**src/rtl/pipe_pkg.sv**
```systemverilog
// Shared pipeline definitions: forwarding-select encodings, the hazard scoreboard
// entry and the opcode constants also used by the control unit.
package pipe_pkg;

  localparam int REG_W = 5;

  localparam logic [1:0] FWD_RF  = 2'b00;
  localparam logic [1:0] FWD_WB  = 2'b01;
  localparam logic [1:0] FWD_MEM = 2'b10;

  localparam logic [4:0] OP_LW     = 5'b00000;
  localparam logic [4:0] OP_SW     = 5'b01000;
  localparam logic [4:0] OP_ADDI   = 5'b00100;
  localparam logic [4:0] OP_RTYPE  = 5'b01100;
  localparam logic [4:0] OP_BRANCH = 5'b11000;
  localparam logic [4:0] OP_JAL    = 5'b11011;

  // Source fields are only meaningful in the EX entry; MEM/WB carry them along unused.
  typedef struct packed {
    logic             valid;
    logic [REG_W-1:0] rd;
    logic             regwrite;
    logic             memtoreg;
    logic [REG_W-1:0] rs1;
    logic [REG_W-1:0] rs2;
    logic             use_rs1;
    logic             use_rs2;
  } sb_entry_t;

  localparam sb_entry_t SB_BUBBLE = '0;

  // x0 is hardwired, so an entry targeting it never produces a value worth tracking.
  function automatic logic is_writer(input sb_entry_t e);
    return e.valid && e.regwrite && (e.rd != '0);
  endfunction

  function automatic logic src_hit(input logic use1, input logic [REG_W-1:0] rs1,
                                   input logic use2, input logic [REG_W-1:0] rs2,
                                   input sb_entry_t e);
    return is_writer(e) && ((use1 && (rs1 == e.rd)) || (use2 && (rs2 == e.rd)));
  endfunction

endpackage

```
**src/rtl/sat_counter.sv**
```systemverilog
// Event counter that sticks at all-ones instead of wrapping; frozen while hold is high.
module sat_counter #(
  parameter int W = 16
) (
  input  logic         clk,
  input  logic         rst,
  input  logic         inc,
  input  logic         hold,
  output logic [W-1:0] count
);

  logic [W-1:0] count_q, count_d;

  always_comb begin
    count_d = count_q;
    if (inc && !hold && (count_q != '1)) count_d = count_q + W'(1);
  end

  always_ff @(posedge clk) begin
    if (rst) count_q <= '0;
    else     count_q <= count_d;
  end

  assign count = count_q;

endmodule

```
**src/rtl/pipeline_hazard_ctrl.sv**
```systemverilog
// Hazard controller for a 5-stage pipeline: shadow scoreboard of EX/MEM/WB destinations,
// load-use stalls, MEM-stage redirect flushes and EX operand forwarding selects.
module pipeline_hazard_ctrl
  import pipe_pkg::*;
#(
  parameter int FWD_EN    = 1,
  parameter int RF_BYPASS = 1,
  parameter int CNT_W     = 16
) (
  input  logic             clk,
  input  logic             rst,
  input  logic             id_valid,
  input  logic [REG_W-1:0] id_rs1,
  input  logic [REG_W-1:0] id_rs2,
  input  logic             id_use_rs1,
  input  logic             id_use_rs2,
  input  logic [REG_W-1:0] id_rd,
  input  logic             id_regwrite,
  input  logic             id_memtoreg,
  input  logic             mem_redirect,
  input  logic             ext_hold,
  output logic             pc_en,
  output logic             ifid_en,
  output logic             ifid_flush,
  output logic             idex_flush,
  output logic             exmem_flush,
  output logic             idex_en,
  output logic             exmem_en,
  output logic             memwb_en,
  output logic [1:0]       fwd_a,
  output logic [1:0]       fwd_b,
  output logic [CNT_W-1:0] stall_cnt,
  output logic [CNT_W-1:0] flush_cnt
);

  sb_entry_t ex_q, ex_d, mem_q, mem_d, wb_q, wb_d;
  sb_entry_t id_e;
  logic      haz_ex, haz_mem, haz_wb, stall_raw, stall;
  logic      stall_evt, flush_evt;

  always_comb begin
    id_e          = SB_BUBBLE;
    id_e.valid    = id_valid;
    id_e.rd       = id_rd;
    id_e.regwrite = id_regwrite;
    id_e.memtoreg = id_memtoreg;
    id_e.rs1      = id_rs1;
    id_e.rs2      = id_rs2;
    id_e.use_rs1  = id_use_rs1;
    id_e.use_rs2  = id_use_rs2;
  end

  assign haz_ex  = src_hit(id_use_rs1, id_rs1, id_use_rs2, id_rs2, ex_q);
  assign haz_mem = src_hit(id_use_rs1, id_rs1, id_use_rs2, id_rs2, mem_q);
  assign haz_wb  = src_hit(id_use_rs1, id_rs1, id_use_rs2, id_rs2, wb_q);

  // With forwarding only a load still in EX is too late; without it every older writer blocks.
  assign stall_raw = (FWD_EN != 0) ? (haz_ex && ex_q.memtoreg)
                                   : (haz_ex || haz_mem || ((RF_BYPASS == 0) && haz_wb));
  assign stall     = id_valid && stall_raw;

  always_comb begin
    pc_en       = 1'b1;
    ifid_en     = 1'b1;
    idex_en     = 1'b1;
    exmem_en    = 1'b1;
    memwb_en    = 1'b1;
    ifid_flush  = 1'b0;
    idex_flush  = 1'b0;
    exmem_flush = 1'b0;
    stall_evt   = 1'b0;
    flush_evt   = 1'b0;
    ex_d        = ex_q;
    mem_d       = mem_q;
    wb_d        = wb_q;
    if (rst) begin
      ex_d  = SB_BUBBLE;
      mem_d = SB_BUBBLE;
      wb_d  = SB_BUBBLE;
    end else if (ext_hold) begin
      pc_en    = 1'b0;
      ifid_en  = 1'b0;
      idex_en  = 1'b0;
      exmem_en = 1'b0;
      memwb_en = 1'b0;
    end else if (mem_redirect) begin
      // The branch itself retires through WB; everything younger is squashed.
      ifid_flush  = 1'b1;
      idex_flush  = 1'b1;
      exmem_flush = 1'b1;
      flush_evt   = 1'b1;
      ex_d        = SB_BUBBLE;
      mem_d       = SB_BUBBLE;
      wb_d        = mem_q;
    end else if (stall) begin
      pc_en      = 1'b0;
      ifid_en    = 1'b0;
      idex_flush = 1'b1;
      stall_evt  = 1'b1;
      ex_d       = SB_BUBBLE;
      mem_d      = ex_q;
      wb_d       = mem_q;
    end else begin
      ex_d  = id_e;
      mem_d = ex_q;
      wb_d  = mem_q;
    end
  end

  always_ff @(posedge clk) begin
    if (rst) begin
      ex_q  <= SB_BUBBLE;
      mem_q <= SB_BUBBLE;
      wb_q  <= SB_BUBBLE;
    end else begin
      ex_q  <= ex_d;
      mem_q <= mem_d;
      wb_q  <= wb_d;
    end
  end

  // MEM wins over WB because it holds the younger value; a load in MEM has no data yet.
  function automatic logic [1:0] fwd_sel(input logic use_src, input logic [REG_W-1:0] src);
    logic [1:0] sel;
    sel = FWD_RF;
    if (use_src) begin
      if (is_writer(mem_q) && !mem_q.memtoreg && (mem_q.rd == src)) sel = FWD_MEM;
      else if (is_writer(wb_q) && (wb_q.rd == src))                  sel = FWD_WB;
    end
    return sel;
  endfunction

  always_comb begin
    fwd_a = FWD_RF;
    fwd_b = FWD_RF;
    if ((FWD_EN != 0) && !rst && ex_q.valid) begin
      fwd_a = fwd_sel(ex_q.use_rs1, ex_q.rs1);
      fwd_b = fwd_sel(ex_q.use_rs2, ex_q.rs2);
    end
  end

  sat_counter #(.W(CNT_W)) u_stall_cnt (
    .clk   (clk),
    .rst   (rst),
    .inc   (stall_evt),
    .hold  (ext_hold),
    .count (stall_cnt)
  );

  sat_counter #(.W(CNT_W)) u_flush_cnt (
    .clk   (clk),
    .rst   (rst),
    .inc   (flush_evt),
    .hold  (ext_hold),
    .count (flush_cnt)
  );

endmodule

```
**config.mk**
```make
export PLATFORM = ihp-sg13g2
export DESIGN_NAME = pipeline_hazard_ctrl
export DESIGN_NICKNAME = d
export VERILOG_FILES = /design/src/rtl/pipe_pkg.sv /design/src/rtl/sat_counter.sv /design/src/rtl/pipeline_hazard_ctrl.sv
export SDC_FILE = /design/constraint.sdc
export NUM_CORES = 1
export LEC_CHECK = 0
export BUFFER_PORTS_ARGS = -buffer_cell sg13g2_buf_2
export CAP_MARGIN = 20
export CORE_MARGIN = 20
export CORE_UTILIZATION = 53
export CTS_CLUSTER_DIAMETER = 150
export DETAILED_ROUTE_END_ITERATION = 7
export PLACE_DENSITY = 0.88
export SYNTH_ARGS = -nofsm -noshare
export SYNTH_HDL_FRONTEND = slang
export SYNTH_SLANG_ARGS = --single-unit
```
**constraint.sdc**
```tcl
create_clock -name clk -period 1.65 [get_ports clk]
set_clock_uncertainty 0.05 [all_clocks]
set_input_delay 0.33 -clock clk [delete_from_list [all_inputs] [get_ports clk]]
set_output_delay 0.33 -clock clk [all_outputs]
set_load 0.1 [all_outputs]
```
**ihp-sg13g2_excerpts/config.mk**
```make
# Some lines of ihp-sg13g2/config.mk
# The design's config.mk overrides what is set with ?=.
export DONT_USE_CELLS += \
sg13g2_lgcp_1 \
sg13g2_sighold \
sg13g2_slgcp_1 \
sg13g2_dfrbp_2
export IO_PLACER_V ?= Metal2
export IO_PLACER_H ?= Metal3
export MIN_ROUTING_LAYER    ?= Metal2
export MAX_ROUTING_LAYER    ?= Metal5
```
**ihp-sg13g2_excerpts/tech.lef**
```lef
# Some lines of ihp-sg13g2/lef/sg13g2_tech.lef
LAYER Metal2
  TYPE ROUTING ;
  DIRECTION VERTICAL ;
  PITCH 0.48 ;
  WIDTH 0.20 ;
END Metal2
LAYER Metal3
  TYPE ROUTING ;
  DIRECTION HORIZONTAL ;
  PITCH 0.42 ;
  WIDTH 0.20 ;
END Metal3
LAYER Metal4
  TYPE ROUTING ;
  DIRECTION VERTICAL ;
  PITCH 0.48 ;
  WIDTH 0.20 ;
END Metal4
LAYER Metal5
  TYPE ROUTING ;
  DIRECTION HORIZONTAL ;
  PITCH 0.42 ;
  WIDTH 0.20 ;
END Metal5
# Some lines of ihp-sg13g2/lef/sg13g2_stdcell.lef
SITE CoreSite
  CLASS CORE ;
  SIZE 0.48 BY 3.78 ;
END CoreSite
```
**ihp-sg13g2_excerpts/setRC.tcl**
```tcl
# Some lines of ihp-sg13g2/setRC.tcl
# kohm/um and pF/um, for estimates until the routed wires are extracted.
set_layer_rc -layer Metal2 -resistance 2.53519E-03 -capacitance 1.69121E-04
set_layer_rc -layer Metal3 -resistance 1.54329E-03 -capacitance 1.82832E-04
set_layer_rc -layer Metal4 -resistance 6.31424E-04 -capacitance 1.66454E-04
set_layer_rc -layer Metal5 -resistance 6.84051E-04 -capacitance 8.57431E-05
set_wire_rc -signal -resistance 2.07259E-03 -capacitance 1.73072E-04
set_wire_rc -clock -resistance 2.48603E-03 -capacitance 1.44812E-04
```
**ihp-sg13g2_excerpts/cells.lib**
```liberty
/* Parts of the Liberty data used for synthesis and timing (excerpt, values as in the source). It
   holds, for a selection of cell families, the type with the most total area after synthesis (run
   1). Some cells of the worst setup path after synthesis (run 1) are included. Some of that path's
   arcs have their delay table, with only the index points near the path's slews and loads. Where
   several tables fit an arc's edges, the slowest sets its delay; tables that set no delay on this
   path are left out. Everything else is left out. */
/* ihp-sg13g2/lib/sg13g2_stdcell_typ_1p20V_25C.lib */
library (sg13g2_stdcell_typ_1p20V_25C) {
  delay_model : table_lookup;
  capacitive_load_unit (1,pf);
  leakage_power_unit : "1pW";
  time_unit : "1ns";
  voltage_unit : "1V";
  nom_temperature : 25;
  nom_voltage : 1.2;
  operating_conditions (sg13g2_stdcell_typ_1p20V_25C) {
    process : 1;
    temperature : 25;
    voltage : 1.2;
  }
  lu_table_template (TIMING_DELAY_7x7ds1) {
    variable_1 : input_net_transition;
    variable_2 : total_output_net_capacitance;
  }
  cell (sg13g2_a21oi_1) {
    area : 9.072;
    cell_leakage_power : 114.477;
    pin (Y) {
      direction : "output";
      function : "!((A1*A2)+B1)";
    }
    pin (A1) {
      direction : "input";
      capacitance : 0.00301392;
    }
    pin (A2) {
      direction : "input";
      capacitance : 0.00304949;
    }
    pin (B1) {
      direction : "input";
      capacitance : 0.00287829;
    }
  }
  cell (sg13g2_a22oi_1) {
    area : 10.8486;
    pin (Y) {
      direction : "output";
      function : "!((A1*A2)+(B1*B2))";
      timing () {
        related_pin : "B1";
        timing_sense : negative_unate;
        timing_type : combinational;
        when : "(A1 * !A2)";
        cell_rise (TIMING_DELAY_7x7ds1) {
          index_1 ("0.0186, 0.0966");
          index_2 ("0.001, 0.0234");
          values ( \
            "0.0570122, 0.189285", \
            "0.0875936, 0.225227" \
          );
        }
      }
    }
    pin (A1) {
      direction : "input";
      capacitance : 0.00310361;
    }
    pin (A2) {
      direction : "input";
      capacitance : 0.00309569;
    }
    pin (B1) {
      direction : "input";
      capacitance : 0.00303787;
    }
    pin (B2) {
      direction : "input";
      capacitance : 0.00301539;
    }
  }
  cell (sg13g2_buf_2) {
    area : 9.072;
    pin (X) {
      direction : "output";
      function : "A";
      timing () {
        related_pin : "A";
        timing_sense : positive_unate;
        timing_type : combinational;
        cell_rise (TIMING_DELAY_7x7ds1) {
          index_1 ("0.0186, 0.0966");
          index_2 ("0.001, 0.0468, 0.078");
          values ( \
            "0.0560683, 0.126202, 0.169967", \
            "0.0935084, 0.164723, 0.20844" \
          );
        }
      }
    }
    pin (A) {
      direction : "input";
      capacitance : 0.00261926;
    }
  }
  cell (sg13g2_dfrbpq_1) {
    area : 48.9888;
    cell_leakage_power : 510.516;
    pin (Q) {
      direction : "output";
      function : "IQ";
    }
    pin (CLK) {
      direction : "input";
      capacitance : 0.00276968;
    }
    pin (D) {
      direction : "input";
      capacitance : 0.00141962;
    }
    pin (RESET_B) {
      direction : "input";
      capacitance : 0.00508666;
    }
    ff (IQ,IQN) {
      clear : "RESET_B'";
      clocked_on : "CLK";
      next_state : "D";
    }
  }
  cell (sg13g2_nand2_1) {
    area : 7.2576;
    cell_leakage_power : 81.2456;
    pin (Y) {
      direction : "output";
      function : "!(A*B)";
    }
    pin (A) {
      direction : "input";
      capacitance : 0.00288593;
    }
    pin (B) {
      direction : "input";
      capacitance : 0.00297812;
    }
  }
  cell (sg13g2_nor4_1) {
    area : 10.8864;
    pin (Y) {
      direction : "output";
      function : "!(A+B+C+D)";
      timing () {
        related_pin : "B";
        timing_sense : negative_unate;
        timing_type : combinational;
        cell_fall (TIMING_DELAY_7x7ds1) {
          index_1 ("0.0186, 0.0966, 0.174");
          index_2 ("0.001, 0.0234, 0.039");
          values ( \
            "0.0302122, 0.0833234, 0.118514", \
            "0.0628627, 0.130771, 0.167919", \
            "0.0823981, 0.167724, 0.210465" \
          );
        }
      }
    }
    pin (A) {
      direction : "input";
      capacitance : 0.00298675;
    }
    pin (B) {
      direction : "input";
      capacitance : 0.003003;
    }
    pin (C) {
      direction : "input";
      capacitance : 0.00297233;
    }
    pin (D) {
      direction : "input";
      capacitance : 0.00283259;
    }
  }
  cell (sg13g2_o21ai_1) {
    area : 9.072;
    cell_leakage_power : 126.64;
    pin (Y) {
      direction : "output";
      function : "!((A1+A2)*B1)";
      timing () {
        related_pin : "A2";
        timing_sense : negative_unate;
        timing_type : combinational;
        cell_rise (TIMING_DELAY_7x7ds1) {
          index_1 ("0.0186, 0.0966, 0.174");
          index_2 ("0.0648, 0.108");
          values ( \
            "0.501108, 0.797254", \
            "0.537206, 0.834034", \
            "0.572486, 0.869307" \
          );
        }
      }
    }
    pin (A1) {
      direction : "input";
      capacitance : 0.00337155;
    }
    pin (A2) {
      direction : "input";
      capacitance : 0.0033406;
    }
    pin (B1) {
      direction : "input";
      capacitance : 0.00320963;
    }
  }
  cell (sg13g2_xor2_1) {
    area : 14.5152;
    cell_leakage_power : 184.817;
    pin (X) {
      direction : "output";
      function : "(A^B)";
      timing () {
        related_pin : "B";
        timing_sense : positive_unate;
        timing_type : combinational;
        when : "!A";
        cell_rise (TIMING_DELAY_7x7ds1) {
          index_1 ("0.0186, 0.0966");
          index_2 ("0.001, 0.0234");
          values ( \
            "0.0748588, 0.203347", \
            "0.106176, 0.236836" \
          );
        }
      }
    }
    pin (A) {
      direction : "input";
      capacitance : 0.00574527;
    }
    pin (B) {
      direction : "input";
      capacitance : 0.00513561;
    }
  }
}
```
# Yosys cells after proc, flatten, opt, wreduce, memory -nomap -nowiden
# Cells that the tools add are included.
classes:
  addsub: 2
  n_mul: 0
  n_div: 0
  n_lt_le_gt_ge: 0
  n_eq_ne: 8
  shifts: 0
  n_mux: 27
  bitwise_logic: 0
  n_reduce_logical: 28
ops:
  columns: ["cell", "n"]
  rows:
  - ["$mux 20", 3]
  - ["$add 16x1->16 const B", 2]
  - ["$ne 16x16->1 const B", 2]
  - ["$eq 5x5->1", 6]
  - ["$logic_and 1x1->1", 21]
  - ["$mux 1", 18]
  - ["$reduce_bool 5->1", 3]
  - ["$mux 2", 6]
  - ["$logic_not 1->1", 3]
  - ["$logic_or 1x1->1", 1]
word_totals:
  register_bits: 67
  latch_bits: 0
  mem_bits_rw: 0
  rom_bits: 0
  output_inout_bits: 44
  n_memories: 0

# Longest topological paths before layout
# Gate-level depths: netlist (run 1).
logic_depth:
  word_depth: 12
  mapped_depth: 8
  ltp_nobuf: 6

# Modules after synthesis
# From an unflattened synthesis (run 1), not the netlist that was laid out.
hier_totals:
  cells_unflattened: 435
  hier_area_um2: 6813.1
modules_own_cells:
  columns: ["module", "n_inst", "cells_per_inst", "area_each_um2"]
  rows:
  - ["pipeline_hazard_ctrl", 1, 235, 3612.5]
  - ["sat_counter", 2, 100, 1600.3]

# Least setup slack after synthesis (run 1)
# No wires, ideal clock.
synth_timing:
  path_type: "input to output"
  from: "input id_rs1[0]"
  to: "output pc_en"
  arrival_time_ps: 2120
  required_time_ps: 1270
  setup_slack_ps: -850
  stages: 8
  n_path_buf: 3
  path_cell_list: "xor2_1 nor4_1 a22oi_1 buf_2 buf_1 nor3_1 o21ai_1 buf_1"
synth_between:
  elab_chain_len: 10
synth_lines:
  columns: ["element", "line_no", "source"]
  rows:
  - ["from (decl)", "pipeline_hazard_ctrl.sv:13", "input logic [REG_W-1:0] id_rs1,"]
  - ["$eq 5x5->1", "pipe_pkg.sv:40", "return is_writer(e) && ((use1 && (rs1 == e.rd)) || (use2 && (rs2 == e.rd)));"]
  - ["$logic_and 1x1->1", "pipe_pkg.sv:40", null]
  - ["$logic_or 1x1->1", "pipe_pkg.sv:40", null]
  - ["$logic_and 1x1->1", "pipe_pkg.sv:40", null]
  - ["$logic_and 1x1->1", "pipeline_hazard_ctrl.sv:58", "assign stall_raw = (FWD_EN != 0) ? (haz_ex && ex_q.memtoreg)"]
  - ["$logic_and 1x1->1", "pipeline_hazard_ctrl.sv:60", "assign stall = id_valid && stall_raw;"]
  - ["$mux 1 (4 in series)", null, null]
  - ["to (decl)", "pipeline_hazard_ctrl.sv:22", "output logic pc_en,"]
# Every way passes these cells.

# Final worst setup path (run 1)
layout_timing:
  from: "register mem_q[12] (netlist bit)"
  to: "output fwd_b[1]"
layout_between:
  elab_chain_len: 6
layout_lines:
  columns: ["element", "line_no", "source"]
  rows:
  - ["from (decl)", "pipeline_hazard_ctrl.sv:36", "sb_entry_t ex_q, ex_d, mem_q, mem_d, wb_q, wb_d;"]
  - ["from (signal assigned)", "pipeline_hazard_ctrl.sv:117", "mem_q <= mem_d;"]
  - ["$logic_not 1->1", "pipeline_hazard_ctrl.sv:127", "if (is_writer(mem_q) && !mem_q.memtoreg && (mem_q.rd == src)) sel = FWD_MEM;"]
  - ["$logic_and 1x1->1 (2 in series)", "pipeline_hazard_ctrl.sv:127", null]
  - ["$mux 2", "pipeline_hazard_ctrl.sv:127", null]
  - ["$mux 2", "pipeline_hazard_ctrl.sv:126", "if (use_src) begin"]
  - ["$mux 2", "pipeline_hazard_ctrl.sv:136", "if ((FWD_EN != 0) && !rst && ex_q.valid) begin"]
  - ["to (decl)", "pipeline_hazard_ctrl.sv:31", "output logic [1:0] fwd_b,"]
# Every way passes these cells.

# Cells and area after synthesis (run 1), for the excerpt's cell types
synth_cell_usage:
  columns: ["cell_type", "n", "total_area_um2"]
  rows:
  - ["dfrbpq_1", 67, 3282.2]
  - ["nand2_1", 45, 326.6]
  - ["a21oi_1", 34, 308.4]
  - ["o21ai_1", 34, 308.4]
  - ["xor2_1", 18, 261.3]
  - ["nor4_1", 16, 174.2]
  - ["buf_2", 6, 54.4]
  - ["a22oi_1", 1, 10.8]
  - ["other types (22)", 208, 2021.2]
  - ["total", 429, 6747.7]

# Slew, load and delay along the worst setup path after synthesis (run 1)
# No wires, ideal clock.
synth_path_start:
  path_type: "input to output"
  input_arrival_ns: 0.3300
synth_arcs:
  columns: ["cell_type", "pins", "edge_in_out", "in_slew_ns", "fanout", "load_pF", "arc_delay_ns", "t_out_ns"]
  rows:
  - ["xor2_1", "B->X", "rise->rise", 0.0000, 1, 0.0030, 0.0788, 0.4088]
  - ["nor4_1", "B->Y", "rise->fall", 0.0580, 1, 0.0029, 0.0518, 0.4606]
  - ["a22oi_1", "B1->Y", "fall->rise", 0.0364, 1, 0.0027, 0.0739, 0.5345]
  - ["buf_2", "A->X", "rise->rise", 0.0653, 5, 0.0143, 0.0991, 0.6336]
  - ["buf_1", "A->X", "rise->rise", 0.0425, 10, 0.0306, 0.1458, 0.7794]
  - ["nor3_1", "B->Y", "rise->fall", 0.1327, 1, 0.0032, 0.0703, 0.8497]
  - ["o21ai_1", "A2->Y", "fall->rise", 0.0441, 2, 0.1023, 0.7701, 1.6198]
  - ["buf_1", "A->X", "rise->rise", 1.0126, 1, 0.1000, 0.5003, 2.1202]
synth_path_end:
  arrival_time_ns: 2.1202
  required_time_ns: 1.2700
  setup_slack_ns: -0.8502

==> impl_metrics.toml, run 1 <==
[outcome]
outcome = "complete, but fails checks"
violations = "max-fanout violations, negative setup slack"

[logic_synthesis]
synth_area_leaders = "dfrbpq_1, nand2_1, a21oi_1"
synth-main-ff-cell = "dfrbpq_1"
ys_top_cells_by_count = "dfrbpq_1, nand2_1, inv_1"
synth_most_common_cell = "dfrbpq_1"
synth_top_cell_area_share_pct = 48.64
synth.distinct_cells = 30
synth-seq-cells = 67
syn-cell-area_sq_um = 6748
avgSynthCellArea_sq_um = 15.73
synth_area_leader_cell = "dfrbpq_1"
synth_warnings = 1
yosysSeqAreaShare_pct = 48.64
synthCells = 429

[timing]
final.setup.worst_slack_ns = -0.1114
fin_setup_tns_ns = -0.6238
drv_fanout = 1
rsz0062_at_grt = "true"
period_minus_slack_ns = 1.761
hold_viol_final = 0
period_share_pct = 106.8
finalSetupViolCount = 7
tightestPinTransition_ns = 0.2783
fmax_mhz = 567.7
final_max_slew_viol_count = 0
maxSlewHeadroom_pct = 88.90

[drt]
wl_metal2_um = 8444
viasPerCell = 5.728
wl_um = 14340
dr_wl_metal4_um = 819
wire_per_inst_um = 23.24
vias = 3534
detail-route-antenna-nets = 0
drc = 0
dr.pass1.iters = 5
drtIter0Drc = 229
wl_metal3_um = 5074

[placement]
gp_congestion = 0.5339
dp_hpwl_um = 10540
numPortBuffers = 67

[critical_path]
cp.arrival_ns = 1.38
critPathCaptureType = "output pin"
cp-start-kind = "flip-flop"
crit_required_ns = 1.27
cp_max_fo = 2
path_class = "reg2out"

[grt]
grt_pass1_wl_um = 22640
antenna_found_initial = 0
grt_use_total_pct = 8.452
grt_pass1_vias = 3370
grt_start_max_net_pins = 17
grt_overflow = 0

[floorplanning]
die_h_um = 152.8
top_level_ports = 68
die_area_sq_um = 23360
initial_utilization_pct = 54.80
tapCellCount = 0
core_sq_um = 12310
core.rowCount = 29
die_w_um = 152.8

[worst_hold_path]
hp-class = "in2reg"

[cts]
cts_root_buffer = "buf_4"
cts_tree = "built"
clock_sinks = 67
postCtsHoldBufs = 0
clockBufferDepth = 2
clk_latency_ns = 0.33
cts_buffers = 17
htree_levels = 4
clkTransAtPathRegs_ns = 0.03

[run]
drv_cap = 0

[final_layout]
nets = 630
area_growth_pct = 35.28
diodes = 0
drive_above_1_share_pct = 20.10

[power_and_ir_drop]
peakVddDrop_mv = 4.865
p_leak_nw = 270.9
fin_total_pwr_mw = 3.719
power.density_nw_per_um2 = 407.4
==> through the flow <==
stage	util, %	setup WS [ns]	hold WS [ns]	instance area [sq um]	instances
2_1_floorplan	-	-0.6053	0.2201	7339	495
3_3_place_gp	67.71	0.0009117	0.2409	8337	563
3_5_place_dp	67.71	-0.01580	0.2505	8337	563
4_1_cts	73.05	-0.1084	0.1052	8994	606
5_1_grt	74.14	-0.2356	0.08829	9128	617
6_report	74.14	-0.1114	0.1223	9128	617
==> cell families (layout without fill, tap and decap cells) <==
group           after synthesis  in the layout  share of synthesized area, %
mux                          12             12                         3.227
other cells                   1             67                        0.1076
compound gates               70             70                         9.491
buf+inv                      68            190                         6.749
xor+xnor                     35             35                         7.529
flops                        67             67                         48.64
simple gates                176            176                         24.25
==> critical path, stage by stage (launching register included) <==
cell      delay [ns]
dfrbpq_1        0.18
nand3b_1        0.14
a21oi_2         0.09
nand4_1         0.16
nor3_2          0.16
and3_2          0.21
buf_16          0.10
==> where the power goes <==
part | internal (mW) | switching, mW | total, mW
Combinational | 0.101 | 0.146 | 0.246
Clock | 0.753 | 0.471 | 1.22
Sequential | 2.23 | 0.0191 | 2.25
==> final timing paths <==
check,startpoint,to,slack (ns),cells after the start
worst max-delay path,mem_q[12],fwd_b[1],-0.11,6
worst min-delay path,id_memtoreg,ex_q[12],0.12,3
worst max register to register,ex_q[16],u_stall_cnt.count[11],0.14,9
worst min register to register,wb_q[13],wb_q[13],0.26,2
==> cells in the final DEF (no fill, tap or decap), types with 2 or more instances in the layout <==
cell / count
nand4_1: 12
buf_4: 3
or3_1: 7
nand3_1: 9
nand3b_1: 12
nor4_1: 8
or4_1: 4
a21oi_2: 2
buf_2: 55
buf_8: 21
and2_1: 3
o21ai_1: 34
nor2_1: 27
and3_2: 2
and4_1: 3
nor4_2: 8
or2_1: 2
buf_16: 12
mux2_1: 12
tiehi: 67
a21oi_1: 32
nand2_1: 45
dfrbpq_2: 14
nor3_1: 11
nand2b_1: 7
xor2_1: 18
buf_1: 46
nor3_2: 3
nor2b_1: 9
inv_1: 52
dfrbpq_1: 53
xnor2_1: 17
==> what timing repair did <==
item | in CTS | in global routing
gates resized for setup | 23 | 5
endpoints found under the setup margin | 7 | 15
pin swaps | 15 | 11
hold endpoints to repair | 0 | 0
gates cloned | 0 | 0
setup buffers | 13 | 15
==> registers in the layout, summed over array words and instances (netlist names) <==
register,flops
ex_q,20
u_flush_cnt.count,16
u_stall_cnt.count,16
mem_q,8
wb_q,7
==> layout make-up <==
class	count	area, sq um
Fill cell	496	3184
Inverter	40	219.5
Tie cell	67	486.3
Clock inverter	13	70.76
Multi-Input combinational cell	293	3128
Timing Repair Buffer	120	1524
Clock buffer	17	391.9
Sequential cell	67	3308
==> layer usage <==
layer	vias up	track usage [%]	share of wire (%)
Metal3	159	10.42	35
Metal4	2	0.1559	5.7
Metal5	-	0	0.021
Metal2	1576	25.11	59
Metal1	1797	-	-
No activity file was read; power rests on OpenSTA's default activity.
==> inputs of run 2 (changes only) <==
Settings changed: CAP_MARGIN 20 to 40, CORE_MARGIN 20 to default, SETUP_SLACK_MARGIN from default to 0.5.
==> impl_metrics.toml, run 2 (synthesis results as in run 1) <==
[outcome]
outcome = "complete, but fails checks"
violations = "max-fanout violations, negative setup slack"

[timing]
fin_setup_tns_ns = -0.8106
tightestPinTransition_ns = 0.3215
holdWs_ns = 0.1294
maxSlewHeadroom_pct = 87.18
fmax_mhz = 540.7
period_share_pct = 112.1
hold_viol_final = 0
period_minus_slack_ns = 1.849
rsz0062_at_grt = "true"
finalSetupViolCount = 7
final.setup.worst_slack_ns = -0.1995
final_max_slew_viol_count = 0
drv_fanout = 1

[final_layout]
final_cell_mix = "tiehi, buf_1, buf_8"
area.sequential_sq_um = 3375
multi_input_area_sq_um = 3337
diodes = 0
final_common_cell = "tiehi"
final_area_sq_um = 10850
largest_register = "ex_q"
largest_reg_flops = 20
fillers = 322
area_growth_pct = 60.85
drive_above_1_share_pct = 35.31
nets = 685

[floorplanning]
core.rowCount = 29
core_sq_um = 12310
tapCellCount = 0
die_area_sq_um = 21860
initial_utilization_pct = 54.80
die_h_um = 147.8
die_w_um = 147.8
top_level_ports = 68

[drt]
vias = 4367
wl_um = 21140
viasPerCell = 6.479
drtIter0Drc = 618
wl_metal2_um = 10920
dr_wl_metal4_um = 3011
drc = 0
wl_metal3_um = 7174
detail-route-antenna-nets = 0
dr.pass1.iters = 5
wire_per_inst_um = 31.37

[cts]
clockBufferDepth = 2
clock_sinks = 67
clkTransAtPathRegs_ns = 0.03
postCtsHoldBufs = 0
htree_levels = 4
cts_tree = "built"
cts_buffers = 17
clk_latency_ns = 0.34
cts_root_buffer = "buf_4"

[critical_path]
cp_max_fo = 5
crit_required_ns = 1.27
reg2reg_depth = 11
timing.rr.start = "ex_q[15]"
cp.arrival_ns = 1.47
critPathCapture = "pc_en"
cp-startpoint = "ex_q[15]"
r2r_slack_ns = 0.06
critPathCaptureType = "output pin"
reg2reg_to = "ex_q[9]"
cp-start-kind = "flip-flop"
path_class = "reg2out"

[grt]
antenna_found_initial = 0
grt_start_max_net_pins = 17
grt_pass1_vias = 3698
grt_pass1_wl_um = 25520
grt_use_total_pct = 10.37
grt_overflow = 0

[placement]
post-place-ws_ns = -0.05192
numPortBuffers = 67
dp_hpwl_um = 10680
placed_area_sq_um = 8589
gp_congestion = 0.5112

[power_and_ir_drop]
fin_total_pwr_mw = 3.881
swShare_pct = 18.95
p_comb_share_pct = 8.3
power.density_nw_per_um2 = 357.6
p_leak_nw = 221.2
peakVddDrop_mv = 5.871
seqPwrFrac_pct = 58.0
clkPwrFrac_pct = 33.7
p_int_mw = 3.145
p_switching_mw = 0.7354

[run]
drv_cap = 0

[worst_hold_path]
hp-class = "in2reg"
## run 2: metal layers
metal,up-vias,part of all wire [%],global-route usage [%]
Metal1,1914,-,-
Metal2,2069,52,30.89
Metal3,374,34,12.48
Metal4,10,14,0.4440
Metal5,-,0.17,0
## run 2: worst min-delay path by stage
| stage | to | from | cells after the start |
|---|---|---|---|
| 2_1_floorplan | ex_q[0] | ex_q[0] | 2 |
| 3_3_place_gp | mem_q[12] | mem_q[12] | 2 |
| 3_5_place_dp | u_flush_cnt.count[13] | u_flush_cnt.count[13] | 2 |
| 4_1_cts | ex_q[16] | id_rd[2] | 3 |
| 5_1_grt | ex_q[17] | id_rd[3] | 3 |
| 6_report | ex_q[17] | id_rd[3] | 3 |
## run 2: critical path, cell delays in order (launching register included)
cell and delay [ns]:
dfrbpq_2 0.21, buf_1 0.09, nor4_1 0.23, a21oi_2 0.15
inv_2 0.07, nor3_2 0.05, o21ai_1 0.11, buf_4 0.14
buf_16 0.09
## run 2: what timing repair did
action	4_1_cts	5_1_grt
endpoints found under the hold margin	0	0
endpoints found under the setup margin	87	91
resized for setup	89	80
setup buffers	46	31
pin swaps	41	39
## run 2: area by class of cell
type                       instances  area share [%]
sequential                        67           31.09
clock buffer                      19           3.745
inverter                          40           2.407
clock inverter                    13          0.6520
multi-input combinational        293           30.74
tie                               67           4.480
timing repair buffer             175           26.88
## run 2: power groups by stage
stage	logic (mW)	clock network [mW]	registers [mW]
final	0.322	1.31	2.25
after global routing	0.338	1.39	2.25
after global placement	0.224	0	2.27
after floorplan	0.163	0	2.27
after detailed placement	0.230	0	2.27
after CTS	0.267	1.27	2.25
## run 2: through the flow
| stage | std cells | utilization, % |
|---|---|---|
| after floorplan | 495 | - |
| after global placement | 565 | 69.76 |
| after detailed placement | 565 | 69.76 |
| after CTS | 643 | 80.96 |
| after global routing | 674 | 88.15 |
| final | 674 | 88.15 |
==> inputs of run 3 (changes only) <==
Settings changed: CORE_ASPECT_RATIO from default to 1.4, PLACE_DENSITY 0.88 to 0.8, SLEW_MARGIN from default to 20.
==> impl_metrics.toml, run 3 (synthesis results as in run 1) <==
[outcome]
outcome = "complete, but fails checks"
violations = "max-fanout violations, negative setup slack"

[worst_hold_path]
hold_end = "mem_q[12]"
hp-class = "in2reg"
whs_path_depth = 2
worstHoldStart = "rst"

[power_and_ir_drop]
peakVddDrop_mv = 3.652
p_leak_nw = 221.7
power.density_nw_per_um2 = 365.1

[floorplanning]
tapCellCount = 0
die_w_um = 130.4
top_level_ports = 68
die_h_um = 168.5
die_area_sq_um = 21970
initial_utilization_pct = 55.24
core.rowCount = 34
core_sq_um = 12210

[final_layout]
final_common_cell = "tiehi"
nets = 670
drive_above_1_share_pct = 33.69
final_cell_mix = "tiehi, buf_1, buf_8"
final_cells = 659
largest_reg_flops = 20
largest_register = "ex_q"
area_growth_pct = 56.68
diodes = 0
fillers = 353

[critical_path]
reg2reg_depth = 8
crit_family = "simple AND/OR/NAND/NOR gates"
cpPeakStageDelay_ns = 0.23
crit_slowest_cell = "nand4_1"
worstPathCellList = "buf_1 -> nand4_1 -> a21oi_2 -> inv_2 -> o21ai_1 -> and2_2 -> buf_16"
critPathCaptureType = "output pin"
path_buf_inv = 3
timing.rr.start = "ex_q[19]"
crit_required_ns = 1.27
cp-start-kind = "flip-flop"
path_class = "reg2out"
cp_max_fo = 3
reg2reg_to = "u_stall_cnt.count[11]"
cp.arrival_ns = 1.56
r2r_slack_ns = 0.04

[placement]
numPortBuffers = 67
post-place-ws_ns = -0.01294
dp_cells = 563
dp_hpwl_um = 10100
gp_congestion = 0.5273

[cts]
cts_tree = "built"
clockBufferDepth = 2
clock_sinks = 67
clkTransAtPathRegs_ns = 0.04
htree_levels = 4
postCtsHoldBufs = 0
cts_root_buffer = "buf_4"
clk_latency_ns = 0.34
cts_buffers = 17

[drt]
vias = 4206
viasPerCell = 6.382
drtIter0Drc = 475
wl_um = 20750
detail-route-antenna-nets = 0
dr.pass1.iters = 5
wire_per_inst_um = 31.49
drc = 0
dr_wl_metal4_um = 2982
wl_metal2_um = 11010
wl_metal3_um = 6718

[timing]
maxSlewHeadroom_pct = 86.49
final.setup.worst_slack_ns = -0.2900
period_share_pct = 117.6
tightestPinTransition_ns = 0.3387
finalSetupViolCount = 7
final_max_slew_viol_count = 0
drv_fanout = 1
fmax_mhz = 515.5
rsz0062_at_grt = "true"
fin_setup_tns_ns = -1.066
hold_viol_final = 0
period_minus_slack_ns = 1.940

[run]
drv_cap = 0

[grt]
grt_use_total_pct = 10.60
grt_overflow = 0
antenna_found_initial = 0
grt_start_max_net_pins = 17
grt_pass1_wl_um = 25750
grt_pass1_vias = 3781
==> run 3: cell count changes in the layout (fill, tap and decap cells not counted), moves of 2 or more <==
| cell | before | now |
|---|---|---|
| and2_2 | 3 | 1 |
| nor4_1 | 3 | 1 |
| a21oi_2 | 12 | 6 |
| buf_16 | 22 | 19 |
| buf_4 | 23 | 19 |
| nor4_2 | 13 | 15 |
| buf_2 | 34 | 31 |
| buf_1 | 63 | 59 |
| and2_1 | 1 | 3 |
| a21oi_1 | 22 | 28 |
==> run 3: area by class of cell <==
cell class	count	area, sq um	share of cell area, %
Clock buffer	19	406.4	3.844
Timing Repair Buffer	160	2644	25.00
Tie cell	67	486.3	4.599
Inverter	40	261.3	2.471
Sequential cell	67	3373	31.90
Clock inverter	13	70.76	0.6693
Multi-Input combinational cell	293	3331	31.51
==> run 3: stage by stage <==
step | cell area, sq um | power [mW] | util (%) | hold slack [ns]
after global placement | 8511 | 2.488 | 69.68 | 0.2389
after detailed placement | 8511 | 2.493 | 69.68 | 0.2394
final | 10570 | 3.860 | 86.56 | 0.06550
after CTS | 9869 | 3.765 | 80.79 | 0.05522
after global routing | 10570 | 3.955 | 86.56 | 0.04130
after floorplan | 7724 | 2.432 | - | 0.2199
==> run 3: what timing repair did <==
item / in CTS / in global routing
endpoints found under the setup margin: 90 / 89
pin swaps: 31 / 22
resized for setup: 85 / 65
cloned: 0 / 0
setup buffers: 43 / 21
endpoints found under the hold margin: 0 / 0
==> run 3: worst max-delay path by stage <==
stage / startpoint / cells past startpoint / end
after floorplan: id_rs2[2] / 8 / pc_en
after global placement: id_rs2[1] / 9 / ifid_en
after detailed placement: id_rs2[1] / 9 / pc_en
after CTS: ex_q[15] / 8 / pc_en
after global routing: ex_q[19] / 7 / idex_flush
final: ex_q[19] / 7 / idex_flush
==> run 3: report_power, final <==
part	internal, mW	switching (mW)
sequential	2.23	0.0194
combinational	0.148	0.178
clock	0.768	0.514
total	3.15	0.712
==> run 3: routing by layer <==
metal / GRT usage [%] / share of wire (%) / vias up
Metal1: - / - / 1879
Metal2: 31.28 / 53 / 1978
Metal3: 12.19 / 32 / 338
Metal4: 1.826 / 14 / 11
Metal5: 0 / 0.19 / -
